==> src/rtl/alu_seq.sv <==
// Chip-8 style 8XYN ALU with a valid/ready handshake and a multi-cycle binary-to-BCD
// extension (opcode 8) built on iterative shift-add-3.
module alu_seq #(
    parameter int WIDTH  = 8,
    parameter int DIGITS = 3
) (
    input  logic                  clk,
    input  logic                  rst,
    input  logic                  in_valid,
    output logic                  in_ready,
    input  logic [WIDTH-1:0]      op1,
    input  logic [WIDTH-1:0]      op2,
    input  logic [3:0]            opcode,
    output logic                  out_valid,
    input  logic                  out_ready,
    output logic [WIDTH-1:0]      out,
    output logic [4*DIGITS-1:0]   bcd,
    output logic                  carry,
    output logic                  alu_err
);

    localparam int BW = 4 * DIGITS;
    localparam int CW = (WIDTH > 1) ? $clog2(WIDTH) : 1;
    localparam logic [CW-1:0] CNT_LAST = CW'(WIDTH - 1);

    function automatic longint unsigned pow10(input int n);
        longint unsigned p;
        p = 1;
        for (int i = 0; i < n; i++) p = p * 10;
        return p;
    endfunction

    if (WIDTH < 4 || WIDTH > 32) begin : g_width_check
        $error("alu_seq: WIDTH=%0d outside 4..32", WIDTH);
    end
    if (pow10(DIGITS) <= ((64'd1 << WIDTH) - 64'd1)) begin : g_digits_check
        $error("alu_seq: DIGITS=%0d too small for WIDTH=%0d", DIGITS, WIDTH);
    end

    typedef enum logic [1:0] {
        IDLE,
        BCD_RUN,
        DONE
    } state_t;

    state_t          state;
    state_t          state_next;
    logic            accept;
    logic [CW-1:0]   cnt;
    logic [WIDTH-1:0] bin_sh;
    logic [BW-1:0]   bcd_acc;
    logic [WIDTH-1:0] bin_step;
    logic [BW-1:0]   bcd_step;
    logic [WIDTH-1:0] out_r;
    logic [BW-1:0]   bcd_r;
    logic            carry_r;
    logic            err_r;
    logic [WIDTH-1:0] alu_out;
    logic            alu_carry;
    logic            alu_bad;

    assign in_ready  = (state == IDLE) || ((state == DONE) && out_ready);
    assign accept    = in_valid && in_ready;
    assign out_valid = (state == DONE);
    assign out       = out_r;
    assign bcd       = bcd_r;
    assign carry     = carry_r;
    assign alu_err   = err_r;

    // Digits that reach 5 or more get +3 so the following doubling carries into the next decade.
    function automatic logic [BW-1:0] add3(input logic [BW-1:0] digits);
        logic [BW-1:0] adj;
        adj = digits;
        for (int d = 0; d < DIGITS; d++) begin
            if (adj[4*d +: 4] >= 4'd5) adj[4*d +: 4] = adj[4*d +: 4] + 4'd3;
        end
        return adj;
    endfunction

    assign {bcd_step, bin_step} = {add3(bcd_acc), bin_sh} << 1;

    always_comb begin
        // NOTE: every output of a combinational block gets a default first, so no path can infer a latch.
        alu_out   = '0;
        alu_carry = 1'b0;
        alu_bad   = 1'b0;
        case (opcode)
            4'h0: alu_out = op2;
            4'h1: alu_out = op1 | op2;
            4'h2: alu_out = op1 & op2;
            4'h3: alu_out = op1 ^ op2;
            4'h4: {alu_carry, alu_out} = {1'b0, op1} + {1'b0, op2};
            4'h5: begin
                alu_out   = op1 - op2;
                alu_carry = (op1 >= op2);
            end
            4'h6: begin
                alu_out   = op1 >> 1;
                alu_carry = op1[0];
            end
            4'h7: begin
                alu_out   = op2 - op1;
                alu_carry = (op2 >= op1);
            end
            4'h8: alu_out = op1;
            4'hE: begin
                alu_out   = op1 << 1;
                alu_carry = op1[WIDTH-1];
            end
            default: alu_bad = 1'b1;
        endcase
    end

    always_comb begin
        state_next = state;
        case (state)
            IDLE, DONE: begin
                if (accept)
                    state_next = (opcode == 4'h8) ? BCD_RUN : DONE;
                else if (state == DONE && out_ready)
                    state_next = IDLE;
            end
            BCD_RUN: if (cnt == CNT_LAST) state_next = DONE;
            default: state_next = IDLE;
        endcase
    end

    // NOTE: sequential state uses non-blocking assignments so every register samples pre-edge values.
    always_ff @(posedge clk) begin
        if (rst) state <= IDLE;
        else     state <= state_next;
    end

    always_ff @(posedge clk) begin
        if (rst) begin
            out_r   <= '0;
            bcd_r   <= '0;
            carry_r <= 1'b0;
            err_r   <= 1'b0;
            cnt     <= '0;
            bin_sh  <= '0;
            bcd_acc <= '0;
        end else if (accept) begin
            out_r   <= alu_out;
            bcd_r   <= '0;
            carry_r <= alu_carry;
            err_r   <= alu_bad;
            cnt     <= '0;
            bin_sh  <= op1;
            bcd_acc <= '0;
        end else if (state == BCD_RUN) begin
            bin_sh  <= bin_step;
            bcd_acc <= bcd_step;
            if (cnt == CNT_LAST) begin
                cnt   <= '0;
                bcd_r <= bcd_step;
            end else begin
                cnt <= cnt + 1'b1;
            end
        end
    end

endmodule

==> config.mk <==
export PLATFORM = asap7
export DESIGN_NAME = alu_seq
export DESIGN_NICKNAME = d
export VERILOG_FILES = /design/src/rtl/alu_seq.sv
export SDC_FILE = /design/constraint.sdc
export NUM_CORES = 1
export LEC_CHECK = 0
export BUFFER_PORTS_ARGS = -buffer_cell BUFx4_ASAP7_75t_R
export CORE_ASPECT_RATIO = 0.6
export CORE_MARGIN = 0.5
export CORE_UTILIZATION = 45
export CORNER = WC
export DETAILED_ROUTE_END_ITERATION = 12
export GPL_TIMING_DRIVEN = 0
export PLACE_DENSITY = 0.7
export SYNTH_ARGS = -nofsm -noshare
export SYNTH_HDL_FRONTEND = slang
export SYNTH_SLANG_ARGS = --single-unit
export TNS_END_PERCENT = 50
==> constraint.sdc <==
# times in ps, capacitances in fF
create_clock -name clk -period 1015 [get_ports clk]
set_clock_uncertainty 10 [all_clocks]
set_input_delay 203 -clock clk [delete_from_list [all_inputs] [get_ports clk]]
set_output_delay 203 -clock clk [all_outputs]
set_load 0.5 [all_outputs]
==> results of run 1 <==
[final timing paths]
check | to | start | depth (start not counted) | slack, ps
worst max-delay path | out[6]$_SDFFE_PP0P_ | op2[0] | 11 | 383
worst max register to register | bcd[3]$_SDFFE_PP0P_ | state[1]$_SDFFE_PP0P_ | 9 | 504
worst min-delay path | bcd[7]$_SDFFE_PP0P_ | bcd[7]$_SDFFE_PP0P_ | 2 | 88
worst min register to register | bcd[7]$_SDFFE_PP0P_ | bcd[7]$_SDFFE_PP0P_ | 2 | 88
[synth_stat cells (all sizes together), types with 10 or more instances]
library cell,count,share of area (%)
INV,61,4.4
BUF,60,7.5
DFFHQN,47,23
NAND2,47,6.8
AND2,35,5.1
OA21,35,5.9
AO21,33,4.8
OA211,32,6.2
AND3,27,3.9
AO221,20,4.8
NOR2,14,2.0
MAJ,13,2.8
OAI21,11,2.1
XNOR2,11,2.9
OR3,10,1.4
[state kept, by name, summed over array words and instances (netlist names)]
signal	cells
bcd_acc	12
bcd	12
state	2
alu_err	1
out	8
carry	1
bin_sh	8
cnt	3
[power by group through the flow]
stage,sequential (mW),combinational (mW),clock [mW]
5_1_grt,0.0455,0.0374,0.0265
2_1_floorplan,0.0472,0.0280,0
3_3_place_gp,0.0473,0.0353,0
4_1_cts,0.0455,0.0356,0.0254
3_5_place_dp,0.0473,0.0356,0
6_report,0.0455,0.0360,0.0250
[metrics by stage]
stage / area (um2) / worst slack (ps) / utilization (%)
after floorplan: 60.4 / 341 / -
after global placement: 66.4 / 297 / 50.0
after detailed placement: 66.4 / 298 / 50.0
after CTS: 67.2 / 389 / 50.6
after global routing: 67.2 / 376 / 50.6
final: 67.2 / 383 / 50.6
[worst reg2reg max path, delay by kind of cell, from the launching register on]
kind | cells | stage delay [ps]
buffers and inverters | 5 | 229
AOI/OAI and AO/OA | 2 | 89
and+or+nand+nor | 2 | 87
DFF | 1 | 79
[per-layer routing]
metal  GRT usage [%]  vias up  share of wire, %
M1                 -     1925                 -
M2              31.8     2683                44
M3              17.1      397                40
M4              3.84       36                15
M5              1.17        0               1.2
M6                 0        0                 0
M7                 0        -                 0
[cell families after synthesis]
family,Yosys count,share of synthesized area [%]
AO/OA/AOI/OAI,174,34.6
XOR/XNOR,15,3.99
adder cells (fa/ha/maj),16,3.84
buffers and inverters,121,11.9
flip-flops,47,22.7
AND/OR/NAND/NOR,154,22.9
[cell type report]
| type | instances | area share [%] |
|---|---|---|
| tap | 66 | 2.86 |
| inverter | 61 | 3.97 |
| clock buffer | 7 | 1.24 |
| buffer | 60 | 6.75 |
| sequential | 47 | 20.4 |
| multi-input combinational | 359 | 58.7 |
| timing repair buffer | 40 | 6.08 |
[placed cells by master (no fill, tap or decap), types with 7 or more instances in the layout]
master    synthesis  final
INVx1            61     61
BUFx2            57     57
NAND2x1          47     47
DFFHQNx1         47     47
BUFx4             0     45
AND2x2           35     35
OA21x2           35     35
AO21x1           33     33
OA211x2          32     32
AND3x1           26     26
AO221x1          20     20
NOR2x1           14     14
MAJx2            13     13
OAI21x1          11     11
XNOR2x2          11     11
OR3x1            10     10
OR2x2             7      7
AO32x1            7      7
OA22x2            7      7
==> reports/metrics.yaml, run 1 <==
grt-ovfl-total: 0
switching_share_pct: 29.6
rows: 33
place_inst: 633
synth_cell_types: 39
ir_worst_vdd_v: 0.000579
final_cells: 640
synth_async_sr_flop_share_pct: 0
p_leak_nw: 895
wl_m3_um: 566
num-nets-final: 601
grt_use_total_pct: 11.0
hpwl_um: 1140
ys.flop_type: "DFFHQNx1"
crit_fanout: 6
max_slew.worst_pin.slew_ps: 121
required_ps: 1087
p_per_area_mw_per_mm2: 1580
portBuffers: 40
max_freq_ghz: 1.58
cts.repair.resized: 0
maxSlewHeadroom_pct: 62.2
clkTransAtPathRegs_ps: 40
wl_m4_um: 217
finalCriticalPeriod_ps: 632
setup_viol: 0
cts_max_level: 2
seq_area_frac_synth_pct: 22.7
drc_errors: 0
dr.pass1.iters: 4
fp.dieW_um: 16.0
hold_viol: 0
cts_hold_buf: 0
rsz0062_at_grt: "false"
postCtsSetupRepairBufs: 0
crit_path_top_delay_cell: "OR4x1"
drt-m2-wl_um: 627
cpMostUsedCell: "MAJx2"
design.core.area_um2: 133
slowest_delay_ps: 58
drive_above_1_share_pct: 45.5
clk_latency_ps: 83
gp_congestion: 0.615
register_area_um2: 13.7
p_int_mw: 0.0740
maxCapViolations: 0
status: "finished, final reports clean"
grt_max_degree: 14
power_mw: 0.106
dieHeight_um: 9.97
clock_power_share_pct: 23.5
synthCells: 527
antenna_left: 0
hp-class: "flop to flop"
cp_num_buf_inv: 3
cts_buffers: 5
slew_viol_final: 0
fin_crit_sh_pct: 62.2
drt-total-wl_um: 1430
cts_tree: "done"
via_per_inst: 7.88
avgRoutedWirePerCell_um: 2.23
n_antenna_cell: 0
grt_pass1_wl_um: 2210
fin_hold_ws_ps: 88.4
dieArea_um2: 159
arrival_ps: 704
setup_tns_ps: 0
grt_pass1_vias: 4411
clockBufferDepth: 2
path_cells: "BUFx4 > AND2x2 > FAx1 > INVx1 > MAJx2 > MAJx2 > MAJx2 > OA211x2 > OR4x1 > OA211x2 > BUFx2"
fill_cells: 717
avgSynthCellArea_um2: 0.115
syn-num-nets: 554
crit_type: "input pin to flop"
seq_power_share_pct: 42.7
cts.sinks: 47
critPathLaunchType: "input pin"
start_util_pct: 45.5
num_vias: 5041
syn_to_final_growth_pct: 11.3
ios: 48
power_switching_mw: 0.0316
yosys_warnings: 1
dr.first_iter.drc_count: 184
multi_input_area_um2: 39.5
crit_path_end_kind: "flop"
root_buffer: "BUFx4"
synth.cell_area_um2: 60.4
ys_seq_elements: 47
cp_top_family: "adder cells"
comb_power_share_pct: 33.8
Note: power is estimated with default switching activity, not from simulation.
==> inputs of run 2 (changes only) <==
PLACE_DENSITY = 0.73   (was 0.7)
clock period = 510 ps   (was 1015 ps; I/O delays follow)
==> reports/metrics.yaml, run 2 (synthesis gave the netlist of run 1 again) <==
critPathLaunchType: "input pin"
rsz0062_at_grt: "true"
n_antenna_cell: 0
cts_tree: "done"
p_per_area_mw_per_mm2: 3110
grt_use_total_pct: 11.1
hp-class: "input pin to flop"
layout.cells.most_common_list: "INVx1 (58), BUFx2 (57), NAND2x1 (47), DFFHQNx1 (47), BUFx4 (44)"
crit_fanout: 9
required_ps: 582
grt-ovfl-total: 0
dieHeight_um: 9.97
grt_pass1_vias: 4526
design.core.area_um2: 133
clkTransAtPathRegs_ps: 39
hpwl_um: 1160
dr.pass1.iters: 4
dieArea_um2: 159
grt_max_degree: 14
status: "finished, final reports clean"
max_slew.worst_pin.slew_ps: 124
dr.first_iter.drc_count: 134
gp_congestion: 0.598
via_per_inst: 7.79
crit_path_end_kind: "flop"
setup_slack_ps: 11.7
ios: 48
num-nets-final: 603
avgRoutedWirePerCell_um: 2.24
setup_viol: 0
clk_latency_ps: 84
cts_buffers: 5
finalCriticalPeriod_ps: 498
clockBufferDepth: 2
maxSlewHeadroom_pct: 61.3
drive_above_1_share_pct: 46.3
max_freq_ghz: 2.01
drt-total-wl_um: 1440
cts.sinks: 47
rows: 33
maxCapViolations: 0
place_inst: 633
arrival_ps: 571
fin_crit_sh_pct: 97.7
portBuffers: 40
layout_commonest_cell: "INVx1"
start_util_pct: 45.5
grt_pass1_wl_um: 2230
drc_errors: 0
slew_viol_final: 0
antenna_left: 0
cts_max_level: 2
syn_to_final_growth_pct: 12.1
root_buffer: "BUFx4"
final_cells: 643
fp.dieW_um: 16.0
fin_hold_ws_ps: 77.3
hold_viol: 0
ir_worst_vdd_v: 0.00132
num_vias: 5009
pre_cts_slack_ps: -102
crit_type: "input pin to flop"
p_leak_nw: 904
run 2: cell count changes in the layout (fill, tap and decap cells not counted), sizes merged:
cell,change
BUF,+3
run 2: final cells by class:
| type | instances | area, um2 |
|---|---|---|
| fill | 698 | 65.2 |
| inverter | 61 | 2.71 |
| buffer | 60 | 4.72 |
| tap | 66 | 1.92 |
| timing repair buffer | 42 | 4.24 |
| clock buffer | 8 | 0.816 |
| sequential | 47 | 13.7 |
| multi-input combinational | 359 | 39.5 |
run 2: worst paths after layout:
path / startpoint / endpoint / slack, ps / cells after the start
max: op1[1] / out[2]$_SDFFE_PP0P_ / 12 / 11
min: out_ready / state[1]$_SDFFE_PP0P_ / 77 / 4
max reg2reg: state[1]$_SDFFE_PP0P_ / bcd_acc[3]$_SDFFE_PP0P_ / 17 / 9
min reg2reg: bcd[7]$_SDFFE_PP0P_ / bcd[7]$_SDFFE_PP0P_ / 87 / 2
run 2: stage by stage:
step                util, %  area, um2  TNS, ps  power (mW)
floorplan                 -       60.6    -70.4       0.149
global placement       50.1       66.6     -489       0.164
detailed placement     50.1       66.6     -545       0.165
CTS                    50.8       67.5   -0.513       0.210
global route           50.9       67.6    -2.32       0.216
finish                 50.9       67.6        0       0.210
run 2: critical path, stage by stage:
cell     delay [ps]
BUFx4            34
BUFx4f           38
INVx2            22
FAx1             40
INVx1            31
AO222x2          66
OR3x1            46
OA21x2           27
OR5x1            73
OA211x2          59
BUFx2            30
run 2: per-layer routing:
| layer | up-vias | GRT usage (%) | routed length, um |
|---|---|---|---|
| M2 | 2650 | 30.7 | 611 |
| M5 | 0 | 1.41 | 20 |
| M1 | 1930 | - | - |
| M4 | 37 | 3.84 | 220 |
| M7 | - | 0 | 0 |
| M3 | 392 | 18.6 | 590 |
| M6 | 0 | 0 | 0 |
run 2: power by group:
group | internal [mW] | switching (mW)
clock network | 0.0209 | 0.0269
registers | 0.0890 | 0.00126
logic | 0.0359 | 0.0352
total | 0.146 | 0.0634
run 2: repair_timing:
action                                  4_1_cts  5_1_grt
pin swaps                                     2        6
hold endpoints to repair                      0        0
endpoints found under the setup margin        2       14
hold buffers                                  0        0
setup buffers                                 1        1
resized for setup                             2        5
==> inputs of run 3 (changes only) <==
GPL_TIMING_DRIVEN = not set   (was 0)
HOLD_SLACK_MARGIN = 15.0   (was not set)
RECOVER_POWER = 25   (was not set)
==> reports/metrics.yaml, run 3 (synthesis gave the netlist of run 1 again) <==
antenna_left: 0
drive_above_1_share_pct: 45.8
fp.dieW_um: 16.0
hold_viol: 0
syn_to_final_growth_pct: 12.2
p_leak_nw: 882
max_slew.worst_pin.slew_ps: 227
maxCapViolations: 0
crit_type: "input pin to flop"
grt_use_total_pct: 10.7
rows: 33
ir_worst_vdd_v: 0.00125
start_util_pct: 45.5
n_antenna_cell: 0
cts_hold_buf: 0
place_inst: 635
hpwl_um: 1120
finish.utilization_pct: 51.0
via_per_inst: 7.97
power_mw: 0.212
p_per_area_mw_per_mm2: 3130
layout.cells.most_common_list: "INVx1 (61), BUFx4 (52), NAND2x1 (47), DFFHQNx1 (47), BUFx2 (47)"
dpl_cell_area_um2: 66.9
dr.pass1.iters: 6
grt_max_degree: 28
fin_crit_sh_pct: 92.8
dr.first_iter.drc_count: 155
arrival_ps: 543
drt-total-wl_um: 1400
cts_max_level: 2
crit_path_end_kind: "flop"
ios: 48
stdcell_area_um2: 67.7
drc_errors: 0
crit_fanout: 6
finalCriticalPeriod_ps: 473
cts.repair.resized: 0
clk_latency_ps: 84
root_buffer: "BUFx4"
design.core.area_um2: 133
num-nets-final: 603
avgRoutedWirePerCell_um: 2.18
maxSlewHeadroom_pct: 29.0
layout_commonest_cell: "INVx1"
dieHeight_um: 9.97
cts_tree: "done"
grt-ovfl-total: 0
cts_buffers: 5
gp_congestion: 0.620
max_freq_ghz: 2.11
slew_viol_final: 0
portBuffers: 47
dieArea_um2: 159
grt_pass1_vias: 4428
status: "finished, final reports clean"
postCtsSetupRepairBufs: 0
hp-class: "input pin to flop"
critPathLaunchType: "input pin"
cts.sinks: 47
fin_hold_ws_ps: 52.8
grt_pass1_wl_um: 2170
clkTransAtPathRegs_ps: 39
clockBufferDepth: 2
num_vias: 5127
rsz0062_at_grt: "false"
setup_viol: 0
final_cells: 643
required_ps: 579
==> run 3: cell count changes in the layout (fill, tap and decap cells not counted) <==
cell	change
INVx1	+3
BUFx6f	+1
BUFx5	+1
INVx2	-3
BUFx4	+8
BUFx2	-10
BUFx12f	-1
BUFx3	+3
BUFx4f	-2
==> run 3: final cells by class <==
type / count / area (um2)
clock buffers: 8 / 0.816
fillers: 721 / 65.1
inverters: 61 / 2.67
multi-input cells: 359 / 39.5
flip-flops and latches: 47 / 13.7
well taps: 66 / 1.92
repair buffers: 102 / 9.08
==> run 3: metal layers <==
metal | vias up | GRT usage, % | wire (um)
M6 | 0 | 0 | 0
M3 | 414 | 17.9 | 590
M2 | 2739 | 29.7 | 582
M5 | 0 | 1.35 | 23
M7 | - | 0 | 0
M4 | 44 | 3.36 | 205
M1 | 1930 | - | -
==> run 3: final timing paths <==
path | slack (ps) | from | cells after the start | end
worst max-delay path | 37 | op1[0] | 10 | out[6]$_SDFFE_PP0P_
worst min-delay path | 53 | rst | 2 | state[1]$_SDFFE_PP0P_
worst max register to register | 76 | state[0]$_SDFFE_PP0P_ | 5 | bin_sh[5]$_SDFFE_PP0P_
worst min register to register | 88 | cnt[2]$_SDFFE_PP0P_ | 2 | cnt[2]$_SDFFE_PP0P_
==> run 3: worst max-delay path, stage by stage <==
cell     delay, ps
BUFx4           40
AND2x4          33
FAx1            41
INVx1           28
MAJx2           45
MAJx2           45
MAJx2           46
OA211x2         50
OR4x1           53
OA211x2         58
==> run 3: where the power goes <==
group | internal [mW] | switching (mW) | total (mW)
combinational | 0.0378 | 0.0355 | 0.0740
clock | 0.0209 | 0.0267 | 0.0477
sequential | 0.0890 | 0.00132 | 0.0905
==> run 3: per-stage QoR <==
stage / setup TNS [ps] / setup WS (ps)
floorplan: -70.4 / -38.7
global placement: -158 / -45.1
detailed placement: -181 / -47.6
CTS: 0 / 43.7
global route: 0 / 32.9
finish: 0 / 36.7
